===== config.mk =====
export PLATFORM = asap7
export DESIGN_NAME = dmem_lsu_flat
export DESIGN_NICKNAME = d
export VERILOG_FILES = /design/src/rtl/dmem_lsu_if.sv /design/src/rtl/dmem_lsu.sv /design/src/flat_wrapper.sv
export SDC_FILE = /design/constraint.sdc
export NUM_CORES = 1
export LEC_CHECK = 0
export BUFFER_PORTS_ARGS = -buffer_cell BUFx4_ASAP7_75t_R
export CORE_ASPECT_RATIO = 1.75
export CORE_MARGIN = 2.5
export CORE_UTILIZATION = 55
export CORNER = WC
export DETAILED_ROUTE_END_ITERATION = 10
export PLACE_DENSITY = 0.82
export SYNTH_ARGS = -nofsm -noshare
export SYNTH_HDL_FRONTEND = slang
export SYNTH_SLANG_ARGS = --single-unit

===== constraint.sdc =====
# times in ps, capacitances in fF
create_clock -name clk -period 490 [get_ports clk]
set_input_delay 24.5 -clock clk [delete_from_list [all_inputs] [get_ports clk]]
set_output_delay 24.5 -clock clk [all_outputs]
set_load 3 [all_outputs]

===== src/rtl/dmem_lsu_if.sv =====
// Data-memory bus between the load/store unit (master) and the memory port (slave).
// One request at a time; reads return on dmRvalid.
interface dmem_lsu_if;
  logic        dmReq;
  logic        dmWe;
  logic [31:0] dmAddr;
  logic [3:0]  dmBe;
  logic [31:0] dmWdata;
  logic        dmGnt;
  logic        dmRvalid;
  logic [31:0] dmRdata;

  modport master (
    output dmReq, dmWe, dmAddr, dmBe, dmWdata,
    input  dmGnt, dmRvalid, dmRdata
  );

  modport slave (
    input  dmReq, dmWe, dmAddr, dmBe, dmWdata,
    output dmGnt, dmRvalid, dmRdata
  );
endinterface


===== src/rtl/dmem_lsu.sv =====
// MEM-stage load/store unit: issues one aligned byte/half/word access at a time,
// stalls the pipeline while waiting, and returns the extended load result in WB.
module dmem_lsu (
  input  logic        clk,
  input  logic        arstn,
  input  logic        memReqMEM,
  input  logic        memWeMEM,
  input  logic [1:0]  memSizeMEM,
  input  logic        memUnsignedMEM,
  input  logic [31:0] memAddrMEM,
  input  logic [31:0] memWdataMEM,
  output logic        stallMEM,
  output logic        misalignedMEM,
  output logic [31:0] dmLoadData,
  output logic        loadValidWB,
  dmem_lsu_if.master  dm
);

  typedef enum logic [1:0] {IDLE, WAIT_GNT, WAIT_RVALID} state_e;

  state_e      state_q, state_d;
  logic [31:0] req_addr_q;
  logic [3:0]  req_be_q;
  logic        req_we_q;
  logic [31:0] req_wdata_q;
  logic [1:0]  req_size_q;
  logic        req_uns_q;
  logic [31:0] load_data_q;
  logic        load_valid_q;

  logic        misaligned;
  logic        accept;
  logic [3:0]  be_in;
  logic [31:0] wdata_in;
  logic [7:0]  byte_lane;
  logic [15:0] half_lane;
  logic [31:0] load_ext;

  always_comb begin
    misaligned = 1'b0;
    be_in      = 4'b1111;
    wdata_in   = memWdataMEM;
    case (memSizeMEM)
      2'b00: begin
        be_in    = 4'b0001 << memAddrMEM[1:0];
        wdata_in = {4{memWdataMEM[7:0]}};
      end
      2'b01: begin
        misaligned = memAddrMEM[0];
        be_in      = memAddrMEM[1] ? 4'b1100 : 4'b0011;
        wdata_in   = {2{memWdataMEM[15:0]}};
      end
      2'b10:   misaligned = |memAddrMEM[1:0];
      default: misaligned = 1'b1;
    endcase
  end

  assign accept = (state_q == IDLE) && memReqMEM && !misaligned;

  // Lane selection uses the latched offset: the MEM inputs may have moved on by now.
  always_comb begin
    byte_lane = dm.dmRdata[8*req_addr_q[1:0] +: 8];
    half_lane = req_addr_q[1] ? dm.dmRdata[31:16] : dm.dmRdata[15:0];
    case (req_size_q)
      2'b00:   load_ext = {{24{byte_lane[7] & ~req_uns_q}}, byte_lane};
      2'b01:   load_ext = {{16{half_lane[15] & ~req_uns_q}}, half_lane};
      default: load_ext = dm.dmRdata;
    endcase
  end

  always_ff @(posedge clk or negedge arstn) begin
    if (!arstn) begin
      state_q <= IDLE;
    end else begin
      state_q <= state_d;
    end
  end

  always_comb begin
    state_d = state_q;
    case (state_q)
      IDLE: begin
        if (accept) begin
          if (!dm.dmGnt)     state_d = WAIT_GNT;
          else if (!memWeMEM) state_d = WAIT_RVALID;
        end
      end
      WAIT_GNT: begin
        if (dm.dmGnt) state_d = req_we_q ? IDLE : WAIT_RVALID;
      end
      WAIT_RVALID: begin
        if (dm.dmRvalid) state_d = IDLE;
      end
      default: state_d = IDLE;
    endcase
  end

  // The request is visible in its first cycle straight from the MEM inputs;
  // arstn gating keeps the bus quiet while reset is held.
  always_comb begin
    dm.dmReq      = 1'b0;
    dm.dmWe       = 1'b0;
    dm.dmAddr     = 32'h0;
    dm.dmBe       = 4'b0000;
    dm.dmWdata    = 32'h0;
    stallMEM      = 1'b0;
    misalignedMEM = 1'b0;
    if (arstn) begin
      case (state_q)
        IDLE: begin
          if (memReqMEM && misaligned) begin
            misalignedMEM = 1'b1;
          end else if (memReqMEM) begin
            dm.dmReq   = 1'b1;
            dm.dmWe    = memWeMEM;
            dm.dmAddr  = {memAddrMEM[31:2], 2'b00};
            dm.dmBe    = be_in;
            dm.dmWdata = wdata_in;
            stallMEM   = !(dm.dmGnt && memWeMEM);
          end
        end
        WAIT_GNT: begin
          dm.dmReq   = 1'b1;
          dm.dmWe    = req_we_q;
          dm.dmAddr  = {req_addr_q[31:2], 2'b00};
          dm.dmBe    = req_be_q;
          dm.dmWdata = req_wdata_q;
          stallMEM   = !(dm.dmGnt && req_we_q);
        end
        WAIT_RVALID: stallMEM = !dm.dmRvalid;
        default: ;
      endcase
    end
  end

  always_ff @(posedge clk or negedge arstn) begin
    if (!arstn) begin
      req_addr_q   <= 32'h0;
      req_be_q     <= 4'b0000;
      req_we_q     <= 1'b0;
      req_wdata_q  <= 32'h0;
      req_size_q   <= 2'b00;
      req_uns_q    <= 1'b0;
      load_data_q  <= 32'h0;
      load_valid_q <= 1'b0;
    end else begin
      if (accept) begin
        req_addr_q  <= memAddrMEM;
        req_be_q    <= be_in;
        req_we_q    <= memWeMEM;
        req_wdata_q <= wdata_in;
        req_size_q  <= memSizeMEM;
        req_uns_q   <= memUnsignedMEM;
      end
      load_valid_q <= (state_q == WAIT_RVALID) && dm.dmRvalid;
      if ((state_q == WAIT_RVALID) && dm.dmRvalid) begin
        load_data_q <= load_ext;
      end
    end
  end

  assign dmLoadData  = load_data_q;
  assign loadValidWB = load_valid_q;

endmodule


===== src/flat_wrapper.sv =====
// flat-port wrapper written by rule: the top's interface ports become plain ports
module dmem_lsu_flat 
  (clk, arstn, memReqMEM, memWeMEM, memSizeMEM, memUnsignedMEM, memAddrMEM, memWdataMEM, stallMEM, misalignedMEM, dmLoadData, loadValidWB, dm_dmReq, dm_dmWe, dm_dmAddr, dm_dmBe, dm_dmWdata, dm_dmGnt, dm_dmRvalid, dm_dmRdata);
  dmem_lsu_if dm_i ();
  input  logic clk;
  input  logic arstn;
  input  logic memReqMEM;
  input  logic memWeMEM;
  input  logic [1:0] memSizeMEM;
  input  logic memUnsignedMEM;
  input  logic [31:0] memAddrMEM;
  input  logic [31:0] memWdataMEM;
  output logic stallMEM;
  output logic misalignedMEM;
  output logic [31:0] dmLoadData;
  output logic loadValidWB;
  output wire logic [$bits(dm_i.dmReq)-1:0] dm_dmReq;
  output wire logic [$bits(dm_i.dmWe)-1:0] dm_dmWe;
  output wire logic [$bits(dm_i.dmAddr)-1:0] dm_dmAddr;
  output wire logic [$bits(dm_i.dmBe)-1:0] dm_dmBe;
  output wire logic [$bits(dm_i.dmWdata)-1:0] dm_dmWdata;
  input wire logic [$bits(dm_i.dmGnt)-1:0] dm_dmGnt;
  input wire logic [$bits(dm_i.dmRvalid)-1:0] dm_dmRvalid;
  input wire logic [$bits(dm_i.dmRdata)-1:0] dm_dmRdata;
  assign dm_dmReq = dm_i.dmReq;
  assign dm_dmWe = dm_i.dmWe;
  assign dm_dmAddr = dm_i.dmAddr;
  assign dm_dmBe = dm_i.dmBe;
  assign dm_dmWdata = dm_i.dmWdata;
  assign dm_i.dmGnt = dm_dmGnt;
  assign dm_i.dmRvalid = dm_dmRvalid;
  assign dm_i.dmRdata = dm_dmRdata;
  dmem_lsu u_core (.clk(clk), .arstn(arstn), .memReqMEM(memReqMEM), .memWeMEM(memWeMEM), .memSizeMEM(memSizeMEM), .memUnsignedMEM(memUnsignedMEM), .memAddrMEM(memAddrMEM), .memWdataMEM(memWdataMEM), .stallMEM(stallMEM), .misalignedMEM(misalignedMEM), .dmLoadData(dmLoadData), .loadValidWB(loadValidWB), .dm(dm_i));
endmodule

==> impl_metrics.json, run 1 <==
{
  "synth_commonest_cells": "INVx1 (111), DFFASRHQNx1 (107), BUFx2 (105)",
  "ys_seq_elements": 107,
  "critPathCaptureType": "primary output",
  "yosysTopAreaCell": "DFFASRHQNx1",
  "synthAdderAreaFrac_pct": 0,
  "hold_violations": 0,
  "drt_iter0_drc": 237,
  "coreArea_sq_um": 178.2,
  "dp_hpwl_microns": 2169,
  "cp_max_fo": 6,
  "power_density_nw_per_um2": 6897,
  "synth.most_common_cell": "INVx1",
  "crit_chain": "AND3x4 > BUFx6f > BUFx16f > BUFx2 > NAND2x1 > NOR2x1 > BUFx6f",
  "syn_to_final_growth_pct": 37.42,
  "dp_slack_ps": 53.52,
  "synthArstFlopShare_pct": 100.0,
  "fin_crit_sh_pct": 98.63,
  "rows": 65,
  "path_common_cell": "BUFx6f",
  "first_global_vias": 8029,
  "period_minus_slack_ps": 483.3,
  "critPathLaunchType": "flop",
  "synth_top_area_share_pct": 40.52,
  "place_congestion": 0.5497,
  "cp_slowest_stage_delay_ps": 108,
  "grt_max_degree": 76,
  "skew_ps": 9.192,
  "cp.required_ps": 466,
  "synthesis.area_sq_um": 100.1,
  "avgRoutedWirePerCell_microns": 2.475,
  "min-delay-start": "memWdataMEM[5]",
  "initial_core_util_pct": 56.19,
  "cts_tree": "done",
  "p_leak_nw": 1577,
  "die_x_microns": 15.20,
  "ys_seq_area_share_pct": 40.52,
  "dieArea_sq_um": 347.2,
  "grt_usage_pct": 10.15,
  "outcome": "complete, no violations",
  "synth_compound_area_share_pct": 33.35,
  "via_per_inst": 7.122,
  "cts_num_sinks": 107,
  "cts-root-buf": "BUFx4",
  "syn_inst": 761,
  "final_layout_size_suffix_gt1_share_pct": 44.47,
  "grt_pass1_wl_microns": 4501,
  "wl_m3_microns": 1648,
  "final_core_util_pct": 77.21,
  "io_buffer_count": 207,
  "synth-simple-area-share_pct": 12.55,
  "report.final.slew_viol_count": 0,
  "hold_path_class": "in -> reg",
  "slowest_stage": "DFFASRHQNx1",
  "synth.lib_cells_used.distinct": 32,
  "crit_type": "reg -> out",
  "synth_warnings": 1,
  "wl_microns": 3143,
  "finalSetupViolCount": 0,
  "finalSetupTns_ps": 0,
  "r2r-start": "u_core.state_q[0]$_DFFE_PN0P_",
  "dr.pass1.iters": 4,
  "wl_m4_microns": 461,
  "synth_comb_area_leader": "compound AO/OA/AOI/OAI gates",
  "wl_m2_microns": 849,
  "critPathArrivalTime_ps": 459,
  "finalNetCount": 1240,
  "tightest_slew_ps": 187.8,
  "hold_path_end": "u_core.req_wdata_q[5]$_DFFE_PN0P_",
  "layout_setup_ws_ps": 6.693,
  "synth-xor-area-share_pct": 0,
  "whs_ps": 4.990,
  "peakVddDrop_mv": 3.449,
  "htreeDepth": 3,
  "grt-ovfl-total": 0,
  "drc": 0,
  "rsz0062_at_grt": "yes",
  "drtAntennaViolNets": 0,
  "slew-limit-headroom_pct": 41.32,
  "n_antenna_cell": 0,
  "reg2reg_to": "u_core.dmLoadData[15]$_DFFE_PN0P_",
  "cts_buffer_depth": 2,
  "cts_buffers": 9,
  "ios": 210,
  "maxCapViolations": 0,
  "synth.area.top_cells": "DFFASRHQNx1 (41%), AO21x1 (8.0%), BUFx2 (7.6%), AO32x1 (5.6%), AND3x1 (4.9%)",
  "vias": 9045,
  "rrSetupSlack_ps": 43,
  "synth_ff_type": "DFFASRHQNx1",
  "final_cell_area_sq_um": 137.6,
  "placed_area_sq_um": 123.5,
  "avgSynthCellArea_sq_um": 0.1315,
  "cts.clk_slew.worst_paths_ps": 52,
  "r2r_cells": 6,
  "whs_path_depth": 4,
  "clk_latency_ps": 101,
  "fmaxAchievable_ghz": 2.069,
  "die_h_microns": 22.85
}
critical path, delay by kind of cell (launching register included):
kind	cells	cell delay, ps
and+or+nand+nor	3	110
buffers and inverters	4	137
DFF	1	108
placed cells by master, fill, tap and decap left out, drive strengths merged:
cell and n:
TIEHI 107, DFFASRHQN 107, OAI22 20, NAND3 1, OR2 1, INV 117
AO32 48, OA31 18, OR3 4, BUF 381, AND3 56, AND2 32
AO221 4, AO21 91, AOI22 16, NAND2 43, TIELO 2, AOI221 1
AO222 3, AOI211 3, OA21 44, AOI21 11, OA211 13, OA22 4
OAI21 8, NOR2 4, AND4 1
per-stage QoR:
stage / instances / total power [mW]
global placement: 1114 / 0.8002
global route: 1270 / 0.9812
detailed placement: 1114 / 0.8051
CTS: 1234 / 0.9320
finish: 1270 / 0.9488
floorplan: 868 / 0.6771
logic make-up (layout without fill, tap and decap cells):
family	Yosys count	after routing
buffers and inverters	226	498
flip-flops	107	107
AND/OR/NAND/NOR	142	142
AO/OA/AOI/OAI	284	284
other	2	109
where the power goes:
group / internal [mW] / switching [mW] / leakage, nW / total (mW)
registers: 0.308 / 0.0470 / 264 / 0.355
clock network: 0.0448 / 0.0724 / 32.2 / 0.117
logic: 0.244 / 0.231 / 1280 / 0.476
timing repair:
| item | CTS | global route |
|---|---|---|
| hold buffers | 102 | 18 |
| hold endpoints to repair | 103 | 18 |
| cloned | 1 | 5 |
| gates resized for setup | 8 | 44 |
| setup buffers | 1 | 13 |
| pin swaps | 0 | 2 |
| setup endpoints to repair | 70 | 69 |
sequential cells by signal (all words and copies together) (netlist names):
| signal | cells |
|---|---|
| u_core.req_addr_q | 32 |
| u_core.dmLoadData | 32 |
| u_core.req_size_q | 2 |
| u_core.state_q | 2 |
| u_core.loadValidWB | 1 |
| u_core.req_uns_q | 1 |
| u_core.req_we_q | 1 |
| u_core.req_be_q | 4 |
| u_core.req_wdata_q | 32 |
layer usage:
| metal | track usage (%) | share of wire (%) | vias up |
|---|---|---|---|
| M3 | 21.39 | 52 | 811 |
| M4 | 4.821 | 15 | 139 |
| M6 | 0 | 0 | 0 |
| M5 | 4.164 | 5.9 | 0 |
| M7 | 0 | 0 | - |
| M1 | - | - | 3233 |
| M2 | 18.96 | 27 | 4862 |
how the worst max path moves through the flow:
stage,cells after the start,start,endpoint,slack (ps)
floorplan,5,u_core.req_addr_q[1]$_DFFE_PN0P_,u_core.dmLoadData[22]$_DFFE_PN0P_,74
global placement,6,u_core.state_q[1]$_DFFE_PN0P_,stallMEM,58
detailed placement,6,u_core.state_q[1]$_DFFE_PN0P_,stallMEM,54
CTS,6,u_core.state_q[0]$_DFFE_PN0P_,stallMEM,-9
global route,7,u_core.state_q[0]$_DFFE_PN0P_,misalignedMEM,-6
finish,7,u_core.state_q[0]$_DFFE_PN0P_,misalignedMEM,7
final cells by class:
type	count	area (sq um)
sequential	107	40.56
multi-input combinational	426	46.34
tie	109	4.768
timing repair buffer	370	35.33
clock buffer	11	1.327
clock inverter	5	0.5103
inverter	112	4.943
fill	827	40.61
tap	130	3.791
(Power assumes the default switching activity.)
==> inputs of run 2 (changes only) <==
Settings changed: HOLD_SLACK_MARGIN set to 3.0, PLACE_DENSITY 0.82 to 0.84.
==> run 2 against run 1 <==
Against the previous run: hold slack improved by 2.5 ps; worst setup slack better by 3.9 ps; core utilization down 0.26 points; cell area decreased by 0.34%; critical path type unchanged; critical endpoint is now dm_dmAddr[18].
==> impl_metrics.json, run 2 (synthesis gave the netlist of run 1 again) <==
{
  "vias": 8910,
  "critPathLaunchType": "flop",
  "syn_to_final_growth_pct": 36.95,
  "hold_path_class": "in -> reg",
  "layout_setup_ws_ps": 10.63,
  "slowest_stage": "DFFASRHQNx1",
  "coreArea_sq_um": 178.2,
  "dp_hpwl_microns": 2153,
  "via_per_inst": 7.055,
  "rrSetupSlack_ps": 56,
  "die_x_microns": 15.20,
  "drc": 0,
  "grt_pass1_wl_microns": 4398,
  "worst-path-stages": 5,
  "wl_microns": 3043,
  "drtAntennaViolNets": 0,
  "place_congestion": 0.5645,
  "r2r_cells": 5,
  "wl_m2_microns": 810,
  "report.final.slew_viol_count": 0,
  "initial_core_util_pct": 56.19,
  "cp_slowest_stage_delay_ps": 113,
  "clk_latency_ps": 100,
  "p_leak_nw": 1559,
  "crit_chain": "AND3x4 > AND2x4 > BUFx12f > AO32x1 > BUFx4f",
  "finalNetCount": 1233,
  "finalSetupTns_ps": 0,
  "fill_cells": 793,
  "cts-root-buf": "BUFx4",
  "critPathArrivalTime_ps": 455,
  "drt_iter0_drc": 302,
  "tightest_slew_ps": 208.0,
  "cts_num_sinks": 107,
  "hold_violations": 0,
  "io_buffer_count": 207,
  "period_minus_slack_ps": 479.4,
  "cp_max_fo": 19,
  "final_common_cell": "BUFx4",
  "htreeDepth": 3,
  "dr.pass1.iters": 4,
  "grt_usage_pct": 9.856,
  "peakVddDrop_mv": 3.587,
  "finalSetupViolCount": 0,
  "dp_slack_ps": 62.49,
  "routed.top_layer": "M5",
  "fin_crit_sh_pct": 97.83,
  "skew_ps": 8.241,
  "path_delay_family": "flip-flops",
  "rows": 65,
  "slew-limit-headroom_pct": 34.99,
  "first_global_vias": 7992,
  "crit_type": "reg -> out",
  "n_antenna_cell": 0,
  "wl_m3_microns": 1555,
  "grt-ovfl-total": 0,
  "wl_m4_microns": 469,
  "critPathCaptureType": "primary output",
  "outcome": "complete, no violations",
  "power_density_nw_per_um2": 6881,
  "final_layout_size_suffix_gt1_share_pct": 44.04,
  "grt_max_degree": 76,
  "cts_tree": "done",
  "whs_path_depth": 4,
  "cts_buffers": 9,
  "crit_buf_inv": 2,
  "avgRoutedWirePerCell_microns": 2.409,
  "dieArea_sq_um": 347.2,
  "die_h_microns": 22.85,
  "fmaxAchievable_ghz": 2.086,
  "cts_buffer_depth": 2,
  "maxCapViolations": 0,
  "final_cell_mix": "BUFx4 (169), BUFx2 (134), INVx1 (109)",
  "rsz0062_at_grt": "yes",
  "cts.clk_slew.worst_paths_ps": 48,
  "cp.required_ps": 466,
  "final_core_util_pct": 76.95,
  "ios": 210
}
-- run 2: worst reg2reg max path: stages (launching register included) --
cell         delay [ps]
DFFASRHQNx1         116
INVx2                33
OR3x1                80
INVx2                53
OA31x2               82
AOI22x1              34
-- run 2: layout make-up --
class | instances | area [sq um] | area share, %
clock buffer | 14 | 1.677 | 1.223
clock inverter | 2 | 0.1750 | 0.1276
inverter | 112 | 4.943 | 3.605
multi-input combinational | 426 | 46.19 | 33.69
sequential | 107 | 40.56 | 29.59
tap | 130 | 3.791 | 2.765
tie | 109 | 4.768 | 3.478
timing repair buffer | 363 | 34.99 | 25.52
-- run 2: per-stage QoR --
stage	instance area, sq um	hold slack [ps]	power (mW)	instances
finish	137.1	7.457	0.9433	1263
global route	137.1	3.585	0.9746	1263
CTS	133.1	3.383	0.9307	1232
detailed placement	123.5	26.96	0.8044	1114
global placement	123.5	26.18	0.7994	1114
floorplan	104.8	-3.748	0.6771	868
-- run 2: path summary, 6_finish.rpt --
kind / from / endpoint
hold reg to reg: u_core.dmLoadData[14]$_DFFE_PN0P_ / u_core.dmLoadData[14]$_DFFE_PN0P_
setup reg to reg: u_core.state_q[0]$_DFFE_PN0P_ / u_core.dmLoadData[11]$_DFFE_PN0P_
max in group asynchronous: arstn / u_core.req_wdata_q[29]$_DFFE_PN0P_
min in group asynchronous: arstn / u_core.state_q[1]$_DFFE_PN0P_
hold / removal: memAddrMEM[2] / u_core.req_addr_q[2]$_DFFE_PN0P_
setup / recovery: u_core.state_q[1]$_DFFE_PN0P_ / dm_dmAddr[18]
-- run 2: timing repair --
item                                    in CTS  in global routing
pin swaps                                    1                  6
endpoints found under the hold margin      129                 23
gates resized for setup                     11                 82
gates cloned                                 0                  4
hold buffers                               100                 23
endpoints found under the setup margin      64                 70
setup buffers                                2                  4
-- run 2: metal layers --
layer  global-route usage (%)  vias up
M1                          -     3219
M2                      17.30     4718
M3                      20.64      818
M4                      5.402      155
M5                      4.744        0
M6                          0        0
M7                          0        -
-- run 2: report_power, final --
group	switching [mW]	internal [mW]	total (mW)
logic	0.228	0.240	0.469
registers	0.0483	0.308	0.357
clock network	0.0664	0.0509	0.117
==> inputs of run 3 (changes only) <==
Settings changed: REMOVE_ABC_BUFFERS set to 1.
==> run 3 against run 2 <==
Against the previous run: clock-buffer cell count decreased by 2; via count decreased by 1.0%; cell area decreased by 0.44%; largest cell class unchanged; total power decreased by 0.15%; largest power group unchanged; sequential cell count unchanged; final cell count increased by 0.32%; sequential share of layout area increased by 0.13 points; fmax decreased by 0.12%; hold slack got worse by 2.1 ps; routed wire length decreased by 2.5%; register-to-register slack got worse by 2 ps.
==> impl_metrics.json, run 3 (synthesis gave the netlist of run 1 again) <==
{
  "slew-limit-headroom_pct": 28.54,
  "crit_end": "dm_dmAddr[17]",
  "multi_input_area_sq_um": 46.38,
  "n_antenna_cell": 0,
  "fill_cells": 868,
  "dp.cells": 1119,
  "grt_usage_pct": 9.700,
  "ios": 210,
  "io_buffer_count": 207,
  "period_minus_slack_ps": 479.9,
  "power_density_nw_per_um2": 6900,
  "cts.clk_slew.worst_paths_ps": 48,
  "reg2reg_to": "u_core.dmLoadData[15]$_DFFE_PN0P_",
  "clk_latency_ps": 99,
  "fmaxAchievable_ghz": 2.084,
  "first_global_vias": 8132,
  "dr.pass1.iters": 4,
  "hold_path_class": "in -> reg",
  "critPathLaunchType": "flop",
  "cts_tree": "done",
  "cp_slowest_stage_delay_ps": 106,
  "outcome": "complete, no violations",
  "p_leak_nw": 1539,
  "r2r-start": "u_core.state_q[0]$_DFFE_PN0P_",
  "tightest_slew_ps": 228.7,
  "rrSetupSlack_ps": 54,
  "rows": 65,
  "die_h_microns": 22.85,
  "drtAntennaViolNets": 0,
  "ff_latch_area_sq_um": 40.56,
  "critPathCaptureType": "primary output",
  "skew_ps": 7.664,
  "vias": 8820,
  "fin_cells": 1267,
  "r2r_cells": 7,
  "hold_violations": 0,
  "wl_microns": 2967,
  "syn_to_final_growth_pct": 36.35,
  "grt_max_degree": 53,
  "peakVddDrop_mv": 3.617,
  "cts_num_sinks": 107,
  "drt_iter0_drc": 333,
  "report.final.slew_viol_count": 0,
  "cts_buffer_depth": 2,
  "drc": 0,
  "fin_crit_sh_pct": 97.95,
  "via_per_inst": 6.961,
  "place_congestion": 0.5518,
  "layout_setup_ws_ps": 10.06,
  "final_layout_size_suffix_gt1_share_pct": 44.42,
  "coreArea_sq_um": 178.2,
  "cts_buffers": 9,
  "slowest_stage": "DFFASRHQNx1",
  "dp_slack_ps": 59.75,
  "grt-ovfl-total": 0,
  "die_x_microns": 15.20,
  "finalSetupViolCount": 0,
  "crit_type": "reg -> out",
  "avgRoutedWirePerCell_microns": 2.342,
  "final_cell_mix": "BUFx4 (215), BUFx2 (135), INVx1 (109)",
  "cp.required_ps": 466,
  "grt_pass1_wl_microns": 4368,
  "htreeDepth": 3,
  "finalNetCount": 1237,
  "initial_core_util_pct": 56.19,
  "dieArea_sq_um": 347.2,
  "maxCapViolations": 0,
  "dp_hpwl_microns": 2133,
  "cts-root-buf": "BUFx4",
  "startpoint": "u_core.state_q[0]$_DFFE_PN0P_",
  "final_common_cell": "BUFx4",
  "critPathArrivalTime_ps": 455,
  "crit_chain": "BUFx3 > INVx2 > AND3x4 > BUFx10 > AO32x1 > BUFx4",
  "cp_max_fo": 20
}
[run 3: cell types whose count changed in the layout (fill, tap and decap cells not counted), moves of 2 or more]
cell and delta:
BUFx4 +46, BUFx4f -44, BUFx3 +11, BUFx6f -8, BUFx5 -5, INVx4 +2
[run 3: routing by layer]
layer / up-vias / track usage (%) / routed length [microns]
M7: - / 0 / 0
M6: 2 / 0 / 1
M5: 3 / 3.795 / 167
M4: 122 / 4.935 / 433
M3: 783 / 20.23 / 1532
M2: 4684 / 18.27 / 832
M1: 3226 / - / -
[run 3: final cells by class]
type	instances	area share (%)
Clock buffer	12	1.100
Clock inverter	4	0.2670
Inverter	112	3.621
Multi-Input combinational cell	426	33.98
Sequential cell	107	29.72
Tap cell	130	2.777
Tie cell	109	3.493
Timing Repair Buffer	367	25.05
[run 3: worst min path at each step]
| stage | startpoint | endpoint | slack (ps) | depth (start not counted) |
|---|---|---|---|---|
| 3_5_place_dp | arstn | u_core.loadValidWB$_DFF_PN0_ | 36 | 1 |
| 6_report | memAddrMEM[25] | u_core.req_addr_q[25]$_DFFE_PN0P_ | 5 | 4 |
| 4_1_cts | memAddrMEM[19] | u_core.req_addr_q[19]$_DFFE_PN0P_ | 3 | 4 |
| 2_1_floorplan | arstn | u_core.dmLoadData[0]$_DFFE_PN0P_ | -4 | 0 |
| 3_3_place_gp | arstn | u_core.loadValidWB$_DFF_PN0_ | 35 | 1 |
| 5_1_grt | memAddrMEM[29] | u_core.req_addr_q[29]$_DFFE_PN0P_ | 3 | 4 |
[run 3: worst max-delay path, delay by kind of cell, from the launching register on]
kind | cells | cell delay, ps
compound gates | 1 | 48
buf+inv | 4 | 145
flops | 1 | 106
simple gates | 1 | 49
[run 3: what timing repair did]
item / CTS / global route
gates cloned: 0 / 2
endpoints found under the setup margin: 70 / 64
resized for setup: 16 / 20
pin swaps: 0 / 2
endpoints found under the hold margin: 128 / 26
hold buffers: 100 / 26
setup buffers: 2 / 2
[run 3: where the power goes]
part           internal, mW  switching (mW)
clock network        0.0484          0.0695
logic                 0.239           0.227
registers             0.308          0.0485
total                 0.596           0.345
[run 3: per-stage QoR]
step | setup TNS [ps] | total power, mW | cell area, sq um | hold WS, ps | util, %
2_1_floorplan | -52307 | 0.6576 | 96.20 | -3.748 | -
3_3_place_gp | 0 | 0.7997 | 123.6 | 35.47 | 69.39
3_5_place_dp | 0 | 0.8050 | 123.6 | 35.52 | 69.39
4_1_cts | 0 | 0.9323 | 133.5 | 3.032 | 74.93
5_1_grt | -4.349 | 0.9739 | 136.5 | 3.319 | 76.61
6_report | 0 | 0.9419 | 136.5 | 5.407 | 76.61
